## src/rtl/box_pixel_gen.sv

```systemverilog
// Movable coloured boxes over a background: per-pixel hit test with index priority,
// positions updated once per frame by a small FSM, colours cycled on dcolor edges.
module box_pixel_gen #(
   parameter int          NUM_BOXES = 2,
   parameter int          BOX_W     = 64,
   parameter int          BOX_H     = 48,
   parameter int          STEP      = 4,
   parameter int          H_ACTIVE  = 640,
   parameter int          V_ACTIVE  = 480,
   parameter logic [23:0] BG_COLOR  = 24'h000000
) (
   input  logic        rfr_clk,
   input  logic        reset,
   input  logic        video_on,
   input  logic [11:0] pixel_cnt,
   input  logic [11:0] line_cnt,
   input  logic [1:0]  sel_box,
   input  logic        move_up,
   input  logic        move_down,
   input  logic        move_left,
   input  logic        move_right,
   input  logic        dcolor,
   output logic [7:0]  p_red,
   output logic [7:0]  p_green,
   output logic [7:0]  p_blue
);

   localparam logic [11:0] X_MAX  = 12'(H_ACTIVE - BOX_W);
   localparam logic [11:0] Y_MAX  = 12'(V_ACTIVE - BOX_H);
   localparam logic [11:0] STEP_V = 12'(STEP);

   typedef enum logic [1:0] {IDLE, SAMPLE, APPLY} state_t;

   state_t state_q, state_d;

   // latched move request, bit order {up, down, left, right}
   logic [1:0] lsel_q, lsel_d;
   logic [3:0] lmv_q, lmv_d;

   logic [NUM_BOXES-1:0][11:0] x_q, x_d;
   logic [NUM_BOXES-1:0][11:0] y_q, y_d;
   logic [NUM_BOXES-1:0][2:0]  idx_q, idx_d;

   logic        dcol_q;
   logic        vid_q;
   logic [23:0] rgb_q, rgb_d;

   logic frame_tick, dcol_rise, apply;

   function automatic logic [23:0] palette(input logic [2:0] idx);
      logic [23:0] c;
      case (idx)
         3'd0:    c = 24'hFF0000;
         3'd1:    c = 24'h00FF00;
         3'd2:    c = 24'h0000FF;
         3'd3:    c = 24'hFFFF00;
         3'd4:    c = 24'h00FFFF;
         3'd5:    c = 24'hFF00FF;
         3'd6:    c = 24'hFFFFFF;
         default: c = 24'h808080;
      endcase
      return c;
   endfunction

   function automatic logic [11:0] inc_clamp(input logic [11:0] v, input logic [11:0] lim);
      logic [12:0] s;
      s = {1'b0, v} + {1'b0, STEP_V};
      return (s > {1'b0, lim}) ? lim : s[11:0];
   endfunction

   function automatic logic [11:0] dec_clamp(input logic [11:0] v);
      return (v < STEP_V) ? 12'd0 : v - STEP_V;
   endfunction

   assign frame_tick = (line_cnt == 12'(V_ACTIVE)) && (pixel_cnt == 12'd0);
   assign dcol_rise  = dcolor & ~dcol_q;

   always_comb begin
      state_d = state_q;
      lsel_d  = lsel_q;
      lmv_d   = lmv_q;
      apply   = 1'b0;
      case (state_q)
         IDLE:   if (frame_tick) state_d = SAMPLE;
         SAMPLE: begin
            lsel_d  = sel_box;
            lmv_d   = {move_up, move_down, move_left, move_right};
            state_d = APPLY;
         end
         APPLY: begin
            apply   = 1'b1;
            state_d = IDLE;
         end
         default: state_d = IDLE;
      endcase
   end

   // Opposing requests cancel; orthogonal ones both apply.
   always_comb begin
      x_d   = x_q;
      y_d   = y_q;
      idx_d = idx_q;
      for (int i = 0; i < NUM_BOXES; i++) begin
         if (apply && lsel_q == 2'(i)) begin
            if (lmv_q[0] && !lmv_q[1])      x_d[i] = inc_clamp(x_q[i], X_MAX);
            else if (lmv_q[1] && !lmv_q[0]) x_d[i] = dec_clamp(x_q[i]);
            if (lmv_q[2] && !lmv_q[3])      y_d[i] = inc_clamp(y_q[i], Y_MAX);
            else if (lmv_q[3] && !lmv_q[2]) y_d[i] = dec_clamp(y_q[i]);
         end
         if (dcol_rise && sel_box == 2'(i)) idx_d[i] = idx_q[i] + 3'd1;
      end
   end

   // Scan from highest index down so the lowest-index hit ends up winning.
   always_comb begin
      rgb_d = BG_COLOR;
      for (int i = NUM_BOXES - 1; i >= 0; i--) begin
         if (({1'b0, pixel_cnt} >= {1'b0, x_q[i]}) &&
             ({1'b0, pixel_cnt} <= {1'b0, x_q[i]} + 13'(BOX_W - 1)) &&
             ({1'b0, line_cnt}  >= {1'b0, y_q[i]}) &&
             ({1'b0, line_cnt}  <= {1'b0, y_q[i]} + 13'(BOX_H - 1)))
            rgb_d = palette(idx_q[i]);
      end
   end

   always_ff @(posedge rfr_clk) begin
      if (reset) begin
         state_q <= IDLE;
         lsel_q  <= 2'd0;
         lmv_q   <= 4'd0;
         dcol_q  <= 1'b0;
         vid_q   <= 1'b0;
         rgb_q   <= 24'h0;
         for (int i = 0; i < NUM_BOXES; i++) begin
            x_q[i]   <= 12'(i * (BOX_W + 16));
            y_q[i]   <= 12'd0;
            idx_q[i] <= 3'(i);
         end
      end else begin
         state_q <= state_d;
         lsel_q  <= lsel_d;
         lmv_q   <= lmv_d;
         dcol_q  <= dcolor;
         vid_q   <= video_on;
         rgb_q   <= rgb_d;
         x_q     <= x_d;
         y_q     <= y_d;
         idx_q   <= idx_d;
      end
   end

   assign {p_red, p_green, p_blue} = vid_q ? rgb_q : 24'h000000;

endmodule
```

## config.mk

```make
export PLATFORM = ihp-sg13g2
export DESIGN_NAME = box_pixel_gen
export DESIGN_NICKNAME = d
export VERILOG_FILES = /design/src/rtl/box_pixel_gen.sv
export SDC_FILE = /design/constraint.sdc
export NUM_CORES = 1
export LEC_CHECK = 0
export ABC_AREA = 1
export ABC_CLOCK_PERIOD_IN_PS = 2110
export BUFFER_PORTS_ARGS = -buffer_cell sg13g2_buf_4
export CAP_MARGIN = 20
export CORE_MARGIN = 20
export CORE_UTILIZATION = 50
export CTS_CLUSTER_SIZE = 5
export DETAILED_ROUTE_END_ITERATION = 16
export PLACE_DENSITY = 0.71
export SLEW_MARGIN = 20
export SYNTH_ARGS = -nofsm -noshare
export SYNTH_HDL_FRONTEND = slang
export SYNTH_SLANG_ARGS = --single-unit
export TNS_END_PERCENT = 20
```

## constraint.sdc

```tcl
create_clock -name rfr_clk -period 2.11 [get_ports rfr_clk]
set_input_delay 0.3165 -clock rfr_clk [delete_from_list [all_inputs] [get_ports rfr_clk]]
set_output_delay 0.3165 -clock rfr_clk [all_outputs]
set_load 0.05 [all_outputs]
```

==> results.md, run 1 <==
- CTS tree: done
- XOR/XNOR share of the synthesized area: 0.05897
- Arrival time of the worst setup path: 1.98 ns
- Max-fanout violation count: 1
- Detailed Route Iter0 Violations: 271
- Root Driver: buf_8
- CP Data Required Time: 2.28 ns
- Cell taking the most area after synthesis: dfrbpq_1
- Mapped Avg Cell Area: 11.58 µm²
- First-pass GRT wire length: 32410 µm
- Post-synthesis simple-gate area fraction: 0.3164
- Cell area after synthesis: 0.01009 mm²
- Final hold violation count: 0
- Predominant post-synthesis flop cell: dfrbpq_1
- Nets: 1010
- Clock sink count: 62
- Vias in the first global route: 5553
- Htree depth: 4
- Dpl hpwl: 16100 µm
- Seq cells post-synth: 62
- Worst skew pair latency: 0.29 ns
- Total gr overflow: 0
- Syn-to-layout area delta: 16.56%
- Setup bufs post-CTS: 0
- Synth warnings: 1
- Placement Cell Area: 0.01100 mm²
- Worst slew margin: 0.8854
- Dpl cells: 957
- Status: finished, violations left
- Worst VDD drop: 14.11 mV
- Post-synthesis compound-gate area fraction: 0.2061
- Detail-routed via count per cell: 5.686
- Core area: 0.01927 mm²
- Post-route ant nets: 0
- # Taps: 0
- Setup TNS: 0 ns
- Synth area leaders: dfrbpq_1 (30%), nand2_1 (12%), a21oi_1 (7.5%)
- Die height: 182.1 µm
- Storage cell area: 0.003037 mm²
- IO Port Bufs: 57
- Top cell type's share of synthesized area: 0.3010
- Worst-Margin Slew: 0.2874 ns
- Final setup violation count: 0
- Clock transition at path regs: 0.03 ns
- Share of cells above drive strength 1: 0.1352
- DIE AREA: 0.03315 mm²
- CP endpoint kind: register
- Dominant combinational cell family by area after synthesis: simple AND/OR/NAND/NOR gates
- Row count: 36
- Wire length per cell: 20.21 µm
- Final period util: 0.8596
- Failing checks: max-fanout violations
- DRC violations left: 0
- Most frequent cell after synthesis: nand2_1
- Initial Util: 0.5238
- Die Width: 182.1 µm
- Max Root-Sink Buffers: 2
- CP max FO: 6
- Clk_skew: 0.003641 ns
- Boundary pin count: 58
- Layout fillers: 1131
- Multi-input gate area: 0.005870 mm²
- Hold Slack: 0.1754 ns
- Seq/Total Area, Yosys: 0.3010
- Netlist cell types: 33
- RePlAce Congestion: 0.5200
- Final wirelength: 19720 µm
- DRT Pass-1 Iters: 5
- Syn Inst Count: 872
- CTS Hold Bufs: 0
- Max-slew violations: 0
- Kind of critical path: register to register
- Non-filler cells, final: 976
- CP startpoint kind: register
- Initial antenna violation count: 0
- Antenna diodes: 0
- CTS resizes: 0
- Leak pwr: 518.6 nW
- All-Layer GR Usage: 0.08212
- Post-synthesis mux area share: 0
- Cell area after layout: 0.01176 mm²
- Total CTS buffers: 17
- Via Count: 5550
- Tot Pwr: 3.311 mW
- Power per cell area: 281.5 mW/mm²
- Pin count of the biggest net entering global routing: 17
- List of most frequent post-synthesis cells: nand2_1 (160), inv_1 (115), nor2_1 (101), a21oi_1 (83), dfrbpq_1 (62)
- RSZ-0062 raised after global routing: false
- Max Fclk: 0.5513 GHz
- Minimum clock period: 1.814 ns
- HP Class: input port to register
- Max_cap viols: 0
[placed cells by master (no fill, tap or decap), types with 38 or more instances in the layout]
cell and count:
a21oi_1 83, a22oi_1 41, buf_4 57, dfrbpq_1 62, inv_1 117, nand2_1 160
nor2_1 101, o21ai_1 56, tiehi 62, xnor2_1 38
[metrics by stage]
| stage | utilization | setup WS, ns |
|---|---|---|
| 5_1_grt | 0.6105 | 0.1204 |
| 4_1_cts | 0.6105 | 0.3275 |
| 3_3_place_gp | 0.5711 | 0.3914 |
| 3_5_place_dp | 0.5711 | 0.3379 |
| 2_1_floorplan | - | 0.5710 |
| 6_report | 0.6105 | 0.2961 |
[state kept, by name (all words and copies together) (netlist names)]
name and flops:
rgb_q 6, vid_q 1, x_q 20, idx_q 6, lsel_q 2, lmv_q 4, dcol_q 1, state_q 2
y_q 20
[area by class of cell]
class,count,area share
Multi-Input combinational cell,635,0.4989
Inverter,121,0.05722
Sequential cell,62,0.2582
Clock buffer,17,0.06370
Clock inverter,2,0.0009254
Timing Repair Buffer,77,0.08282
Tie cell,62,0.03825
[final timing paths]
path | startpoint | to | slack [ns] | depth (start not counted)
setup / recovery | y_q[2]$_SDFFE_PP0P_ | rgb_q[6]$_SDFF_PP0_ | 0.30 | 16
hold / removal | video_on | vid_q$_SDFF_PP0_ | 0.18 | 2
setup reg to reg | y_q[2]$_SDFFE_PP0P_ | rgb_q[6]$_SDFF_PP0_ | 0.30 | 16
hold reg to reg | y_q[23]$_SDFFE_PP0P_ | y_q[23]$_SDFFE_PP0P_ | 0.31 | 1
[power breakdown]
part           internal (mW)  switching [mW]
sequential              1.59         0.00346
combinational         0.0569          0.0884
clock                   1.13           0.438
[metal layers]
layer	GRT usage	vias to the layer above	routed length [µm]
Metal5	0	-	0
Metal4	0	0	471
Metal3	0.1367	101	9272
Metal2	0.1986	2408	9977
Metal1	-	3041	-
[worst max-delay path: stages, from the launching register on]
cell and delay (ns):
dfrbpq_1 0.24, nor2_2 0.08, inv_2 0.05, nand2_2 0.05, nand2_2 0.06, nand3_1 0.16
inv_1 0.10, nand3_1 0.12, xnor2_1 0.12, nor2_1 0.06, nor2_1 0.06, nand2_1 0.06
a21oi_1 0.18, nand2_2 0.14, a21oi_2 0.10, nand2_2 0.06, a21oi_2 0.06
[logic make-up (layout without fill, tap and decap cells)]
group	after synthesis	after routing
simple gates	388	388
compound gates	206	206
buf+inv	174	217
flops	62	62
xor+xnor	41	41
other cells	1	62
(Power assumes the default switching activity.)
==> inputs of run 2 (changes only) <==
--- a/config.mk
+++ b/config.mk
@@ -13,6 +13,7 @@
 export CORE_UTILIZATION = 50
 export CTS_CLUSTER_SIZE = 5
 export DETAILED_ROUTE_END_ITERATION = 16
+export MAX_ROUTING_LAYER = Metal4
 export PLACE_DENSITY = 0.71
 export SLEW_MARGIN = 20
 export SYNTH_ARGS = -nofsm -noshare
==> run 2 against run 1 <==
  * The flow still finishes with violations (max-fanout violations)
  * Sequential power is essentially flat
  * Worst hold slack gained 0.0018 ns
  * Count of clock-buffer cells in the layout is the same
  * Critical path type unchanged
  * Largest cell class unchanged
  * Largest power group unchanged
==> results.md, run 2 (synthesis gave the netlist of run 1 again) <==
- Status: finished, violations left
- Failing checks: max-fanout violations
- Max Fclk: 0.5535 GHz (+0.40%)
- DRC violations left: 0 (unchanged)
- HP Class: input port to register
- Initial antenna violation count: 0 (unchanged)
- Critical Path Most Common Cell: nand2_2
- Setup TNS: 0 ns (unchanged)
- Worst VDD drop: 14.24 mV (+0.92%)
- Clock sink count: 62 (unchanged)
- CP endpoint kind: register
- Max_cap viols: 0 (unchanged)
- IO Port Bufs: 57 (unchanged)
- Die height: 182.1 µm (unchanged)
- Most frequent cells in the layout: nand2_1 (160), inv_1 (117), nor2_1 (101), a21oi_1 (83)
- Die Width: 182.1 µm (unchanged)
- Worst slew margin: 0.8858 (about the same)
- Final wirelength: 19670 µm (-0.28%)
- Crit path buf inv count: 2 (unchanged)
- Power per cell area: 281.6 mW/mm² (about the same)
- Max incr delay on CP: 0.24 ns (about the same)
- Pin count of the biggest net entering global routing: 17 (unchanged)
- Via Count: 5558 (+0.14%)
- Max-slew violations: 0 (unchanged)
- CP Data Required Time: 2.28 ns (about the same)
- Dpl cells: 957 (unchanged)
- Worst path cell trace: nor2_2 -> inv_2 -> nand2_2 -> nand2_2 -> nand3_1 -> inv_1 -> nand3_1 -> xnor2_1 -> nor2_1 -> nor2_1 -> nand2_1 -> a21oi_1 -> nand2_2 -> a21oi_2 -> nand2_2 -> a21oi_2
- Kind of critical path: register to register
- Wire length per cell: 20.15 µm (-0.28%)
- Post-route ant nets: 0 (unchanged)
- Clock transition at path regs: 0.03 ns (about the same)
- Non-filler cells, final: 976 (unchanged)
- Clk_skew: 0.004886 ns (+0.001245 ns)
- CTS Hold Bufs: 0 (unchanged)
- Leak pwr: 518.6 nW (unchanged)
- Core area: 0.01927 mm² (unchanged)
- Slowest CP cell: dfrbpq_1
- Boundary pin count: 58 (unchanged)
- Vias in the first global route: 5592 (+0.70%)
- Nets: 1010 (unchanged)
- Row count: 36 (unchanged)
- Arrival time of the worst setup path: 1.98 ns (about the same)
- DIE AREA: 0.03315 mm² (unchanged)
- Syn-to-layout area delta: 16.56% (unchanged)
- RSZ-0062 raised after global routing: false
- Htree depth: 4 (unchanged)
- Detail-routed via count per cell: 5.695 (+0.14%)
- Worst skew pair latency: 0.30 ns (about the same)
- CP startpoint kind: register
- Most common cell after layout, fill and taps aside: nand2_1
- # Taps: 0 (unchanged)
- CTS resizes: 0 (unchanged)
- First-pass GRT wire length: 32420 µm (about the same)
- Detailed Route Iter0 Violations: 266 (-1.8%)
- Max Root-Sink Buffers: 2 (unchanged)
- DRT Pass-1 Iters: 4 (-1)
- Worst-Margin Slew: 0.2862 ns (-0.001162 ns)
- Tot Pwr: 3.313 mW (about the same)
- Total CTS buffers: 17 (unchanged)
- Top Registers: x_q (20), y_q (20)
- Max-fanout violation count: 1 (unchanged)
- Setup bufs post-CTS: 0 (unchanged)
- RePlAce Congestion: 0.6441 (+24%)
- Share of cells above drive strength 1: 0.1352 (unchanged)
- Delay-heaviest family, CP: simple AND/OR/NAND/NOR gates
- Final setup violation count: 0 (unchanged)
- Final period util: 0.8562 (-0.003401)
- Total gr overflow: 0 (unchanged)
- Dpl hpwl: 16100 µm (unchanged)
- CP max FO: 6 (unchanged)
- Antenna diodes: 0 (unchanged)
- Hold Slack: 0.1772 ns (+0.001774 ns)
- Minimum clock period: 1.807 ns (-0.007177 ns)
- Initial Util: 0.5238 (unchanged)
- Root Driver: buf_8
- All-Layer GR Usage: 0.1139 (+0.03181)
- CTS tree: done
- Final hold violation count: 0 (unchanged)
-- run 2: power breakdown --
| group | internal [mW] | total (mW) | switching [mW] |
|---|---|---|---|
| sequential | 1.59 | 1.59 | 0.00337 |
| combinational | 0.0569 | 0.144 | 0.0875 |
| clock | 1.14 | 1.58 | 0.440 |
| total | 2.78 | 3.31 | 0.531 |
-- run 2: cell type report --
type / count / area (µm²)
fill: 1131 / 7504
multi-input combinational: 635 / 5870
sequential: 62 / 3037
timing repair buffer: 77 / 974.3
clock buffer: 17 / 749.3
inverter: 121 / 673.1
tie: 62 / 450.0
clock inverter: 2 / 10.89
-- run 2: worst register-to-register path: cells and delay by family (launching register included) --
kind	cells	stage delay [ns]
AND/OR/NAND/NOR	10	0.85
AO/OA/AOI/OAI	3	0.34
flip-flops	1	0.24
buffers and inverters	2	0.15
XOR/XNOR	1	0.12
-- run 2: per-stage QoR --
step,utilization,cell area [µm²],setup slack [ns]
CTS,0.6105,11760,0.3275
floorplan,-,10540,0.5710
detailed placement,0.5711,11000,0.3379
global placement,0.5711,11000,0.3914
global route,0.6105,11760,0.1200
finish,0.6105,11760,0.3033
-- run 2: layer usage --
metal | up-vias | wire, µm | GRT usage
Metal2 | 2426 | 9940 | 0.1982
Metal5 | - | 0 | -
Metal3 | 93 | 9245 | 0.1368
Metal1 | 3039 | - | -
Metal4 | 0 | 480 | 0
-- run 2: worst paths after layout --
| path | startpoint | endpoint | slack (ns) | depth (start not counted) |
|---|---|---|---|---|
| setup / recovery | y_q[2]$_SDFFE_PP0P_ | rgb_q[6]$_SDFF_PP0_ | 0.30 | 16 |
| hold / removal | video_on | vid_q$_SDFF_PP0_ | 0.18 | 2 |
| setup reg to reg | y_q[2]$_SDFFE_PP0P_ | rgb_q[6]$_SDFF_PP0_ | 0.30 | 16 |
| hold reg to reg | y_q[23]$_SDFFE_PP0P_ | y_q[23]$_SDFFE_PP0P_ | 0.31 | 1 |
==> inputs of run 3 (changes only) <==
--- a/config.mk
+++ b/config.mk
@@ -9,7 +9,8 @@
 export ABC_CLOCK_PERIOD_IN_PS = 2110
 export BUFFER_PORTS_ARGS = -buffer_cell sg13g2_buf_4
 export CAP_MARGIN = 20
-export CORE_MARGIN = 20
+export CORE_ASPECT_RATIO = 1.25
+export CORE_MARGIN = 22
 export CORE_UTILIZATION = 50
 export CTS_CLUSTER_SIZE = 5
 export DETAILED_ROUTE_END_ITERATION = 16
==> run 3 against run 2 <==
  * The run still ends with max-fanout violations unresolved
  * Critical path depth did not move
  * Maximum frequency is 1.1% lower
  * Non-clock buffer count shrank 5
  * Setup slack got worse by 0.020 ns
  * Register-to-register slack worse by 0.02 ns
  * Final cell count down 0.51%
  * Largest power group unchanged
==> results.md, run 3 (synthesis gave the netlist of run 1 again) <==
- Status: finished, violations left
- Failing checks: max-fanout violations
- Initial antenna violation count: 0 (unchanged)
- Worst skew pair latency: 0.29 ns (about the same)
- # Taps: 0 (unchanged)
- IO Port Bufs: 57 (unchanged)
- Nets: 1005 (-0.50%)
- Vias in the first global route: 5327 (-4.7%)
- Syn-to-layout area delta: 16.18%
- RePlAce Congestion: 0.6746 (+4.7%)
- Worst-Margin Slew: 0.3723 ns (+0.08604 ns)
- All-Layer GR Usage: 0.1080 (-0.005888)
- Cell area after layout: 0.01173 mm² (-0.32%)
- CP endpoint kind: register
- DRT Pass-1 Iters: 5 (+1)
- Wire length per cell: 20.77 µm (+3.1%)
- Final setup violation count: 0 (unchanged)
- Utilization after layout: 0.5971 (-0.01345)
- Worst slew margin: 0.8515 (-0.03432)
- Max Fclk: 0.5474 GHz (-1.1%)
- Pin count of the biggest net entering global routing: 17 (unchanged)
- Share of cells above drive strength 1: 0.1349 (-0.0003334)
- Hold Slack: 0.1753 ns (-0.001899 ns)
- Root Driver: buf_8
- Max-slew violations: 0 (unchanged)
- Top Registers: x_q (20), y_q (20)
- DRC violations left: 0 (unchanged)
- Final hold violation count: 0 (unchanged)
- Kind of critical path: register to register
- Clk_skew: 0.006038 ns (+0.001152 ns)
- Via Count: 5712 (+2.8%)
- Detailed Route Iter0 Violations: 326 (+23%)
- Worst VDD drop: 7.092 mV (-50%)
- CTS Hold Bufs: 0 (unchanged)
- Most common cell after layout, fill and taps aside: nand2_1
- Most frequent cells in the layout: nand2_1 (160), inv_1 (117), nor2_1 (101), a21oi_1 (83)
- Final period util: 0.8657 (+0.009480)
- Total CTS buffers: 17 (unchanged)
- CTS resizes: 0 (unchanged)
- Leak pwr: 539.7 nW (+4.1%)
- Post-route ant nets: 0 (unchanged)
- DIE AREA: 0.03470 mm² (+4.7%)
- RSZ-0062 raised after global routing: false
- Setup TNS: 0 ns (unchanged)
- Max Root-Sink Buffers: 2 (unchanged)
- Placement Cell Area: 0.01097 mm² (-0.35%)
- Htree depth: 4 (unchanged)
- Clock transition at path regs: 0.03 ns (about the same)
- CTS tree: done
- Final wirelength: 20170 µm (+2.5%)
- Setup bufs post-CTS: 0 (unchanged)
- Die Width: 171.1 µm (-6.0%)
- Clock sink count: 62 (unchanged)
- Power per cell area: 283.5 mW/mm² (+0.67%)
- Minimum clock period: 1.827 ns (+0.02000 ns)
- Reg2reg path depth: 16 (unchanged)
- Row count: 41 (+14%)
- CP startpoint kind: register
- First-pass GRT wire length: 31880 µm (-1.7%)
- HP Class: input port to register
- Arrival time of the worst setup path: 1.99 ns (about the same)
- Initial Util: 0.5140 (-0.009873)
- Total gr overflow: 0 (unchanged)
- CP Data Required Time: 2.28 ns (about the same)
- Hold depth: 2 (unchanged)
- Detail-routed via count per cell: 5.883 (+3.3%)
- Boundary pin count: 58 (unchanged)
- Antenna diodes: 0 (unchanged)
- Die height: 202.9 µm (+11%)
- Max_cap viols: 0 (unchanged)
- Dpl hpwl: 16260 µm (+0.99%)
- CP max FO: 6 (unchanged)
- Core area: 0.01964 mm² (+1.9%)
- Max-fanout violation count: 1 (unchanged)
==> run 3: cell count changes in the layout (fill, tap and decap cells not counted), sizes merged <==
cell  before  now
buf       94   89
==> run 3: stage by stage <==
| step | worst slack, ns | cells | power [mW] |
|---|---|---|---|
| final | 0.2833 | 971 | 3.324 |
| after global routing | 0.07963 | 971 | 3.422 |
| after CTS | 0.2905 | 971 | 3.353 |
| after detailed placement | 0.3048 | 952 | 1.749 |
| after global placement | 0.3625 | 952 | 1.749 |
| after floorplan | 0.5710 | 933 | 1.687 |
==> run 3: path summary, 6_finish.rpt <==
path                                from                endpoint  slack [ns]
setup reg to reg     y_q[2]$_SDFFE_PP0P_     rgb_q[6]$_SDFF_PP0_        0.28
hold reg to reg   lsel_q[1]$_SDFFE_PP0P_  lsel_q[1]$_SDFFE_PP0P_        0.30
hold / removal                  video_on        vid_q$_SDFF_PP0_        0.18
setup / recovery     y_q[2]$_SDFFE_PP0P_     rgb_q[6]$_SDFF_PP0_        0.28
==> run 3: final cells by class <==
type / count / area, µm²
Clock buffer: 17 / 749.3
Clock inverter: 2 / 10.89
Fill cell: 1188 / 7913
Inverter: 121 / 673.1
Multi-Input combinational cell: 635 / 5870
Sequential cell: 62 / 3037
Tie cell: 62 / 450.0
Timing Repair Buffer: 72 / 936.2
==> run 3: metal layers <==
layer   share of wire  wire (µm)  vias to the layer above  track usage
Metal1              -          -                     3051            -
Metal4          0.049        982                        0     0.003321
Metal5              0          0                        -            -
Metal3           0.39       7895                      157       0.1079
Metal2           0.56      11290                     2504       0.2129
==> run 3: critical path, stage by stage (launching register included) <==
cell and delay, ns:
dfrbpq_1 0.23, nor2_2 0.08, inv_2 0.05, nand2_2 0.05, nand2_2 0.06, nand3_1 0.16
inv_1 0.10, nand3_1 0.09, xnor2_1 0.11, nor2_1 0.05, nor2_1 0.06, nand2_1 0.06
a21oi_1 0.22, nand2_2 0.16, a21oi_2 0.10, nand2_2 0.06, a21oi_2 0.06
==> run 3: power breakdown <==
group | switching (mW) | total [mW] | internal [mW]
Clock | 0.451 | 1.59 | 1.13
Combinational | 0.0877 | 0.145 | 0.0569
Sequential | 0.00349 | 1.59 | 1.59
Total | 0.543 | 3.32 | 2.78
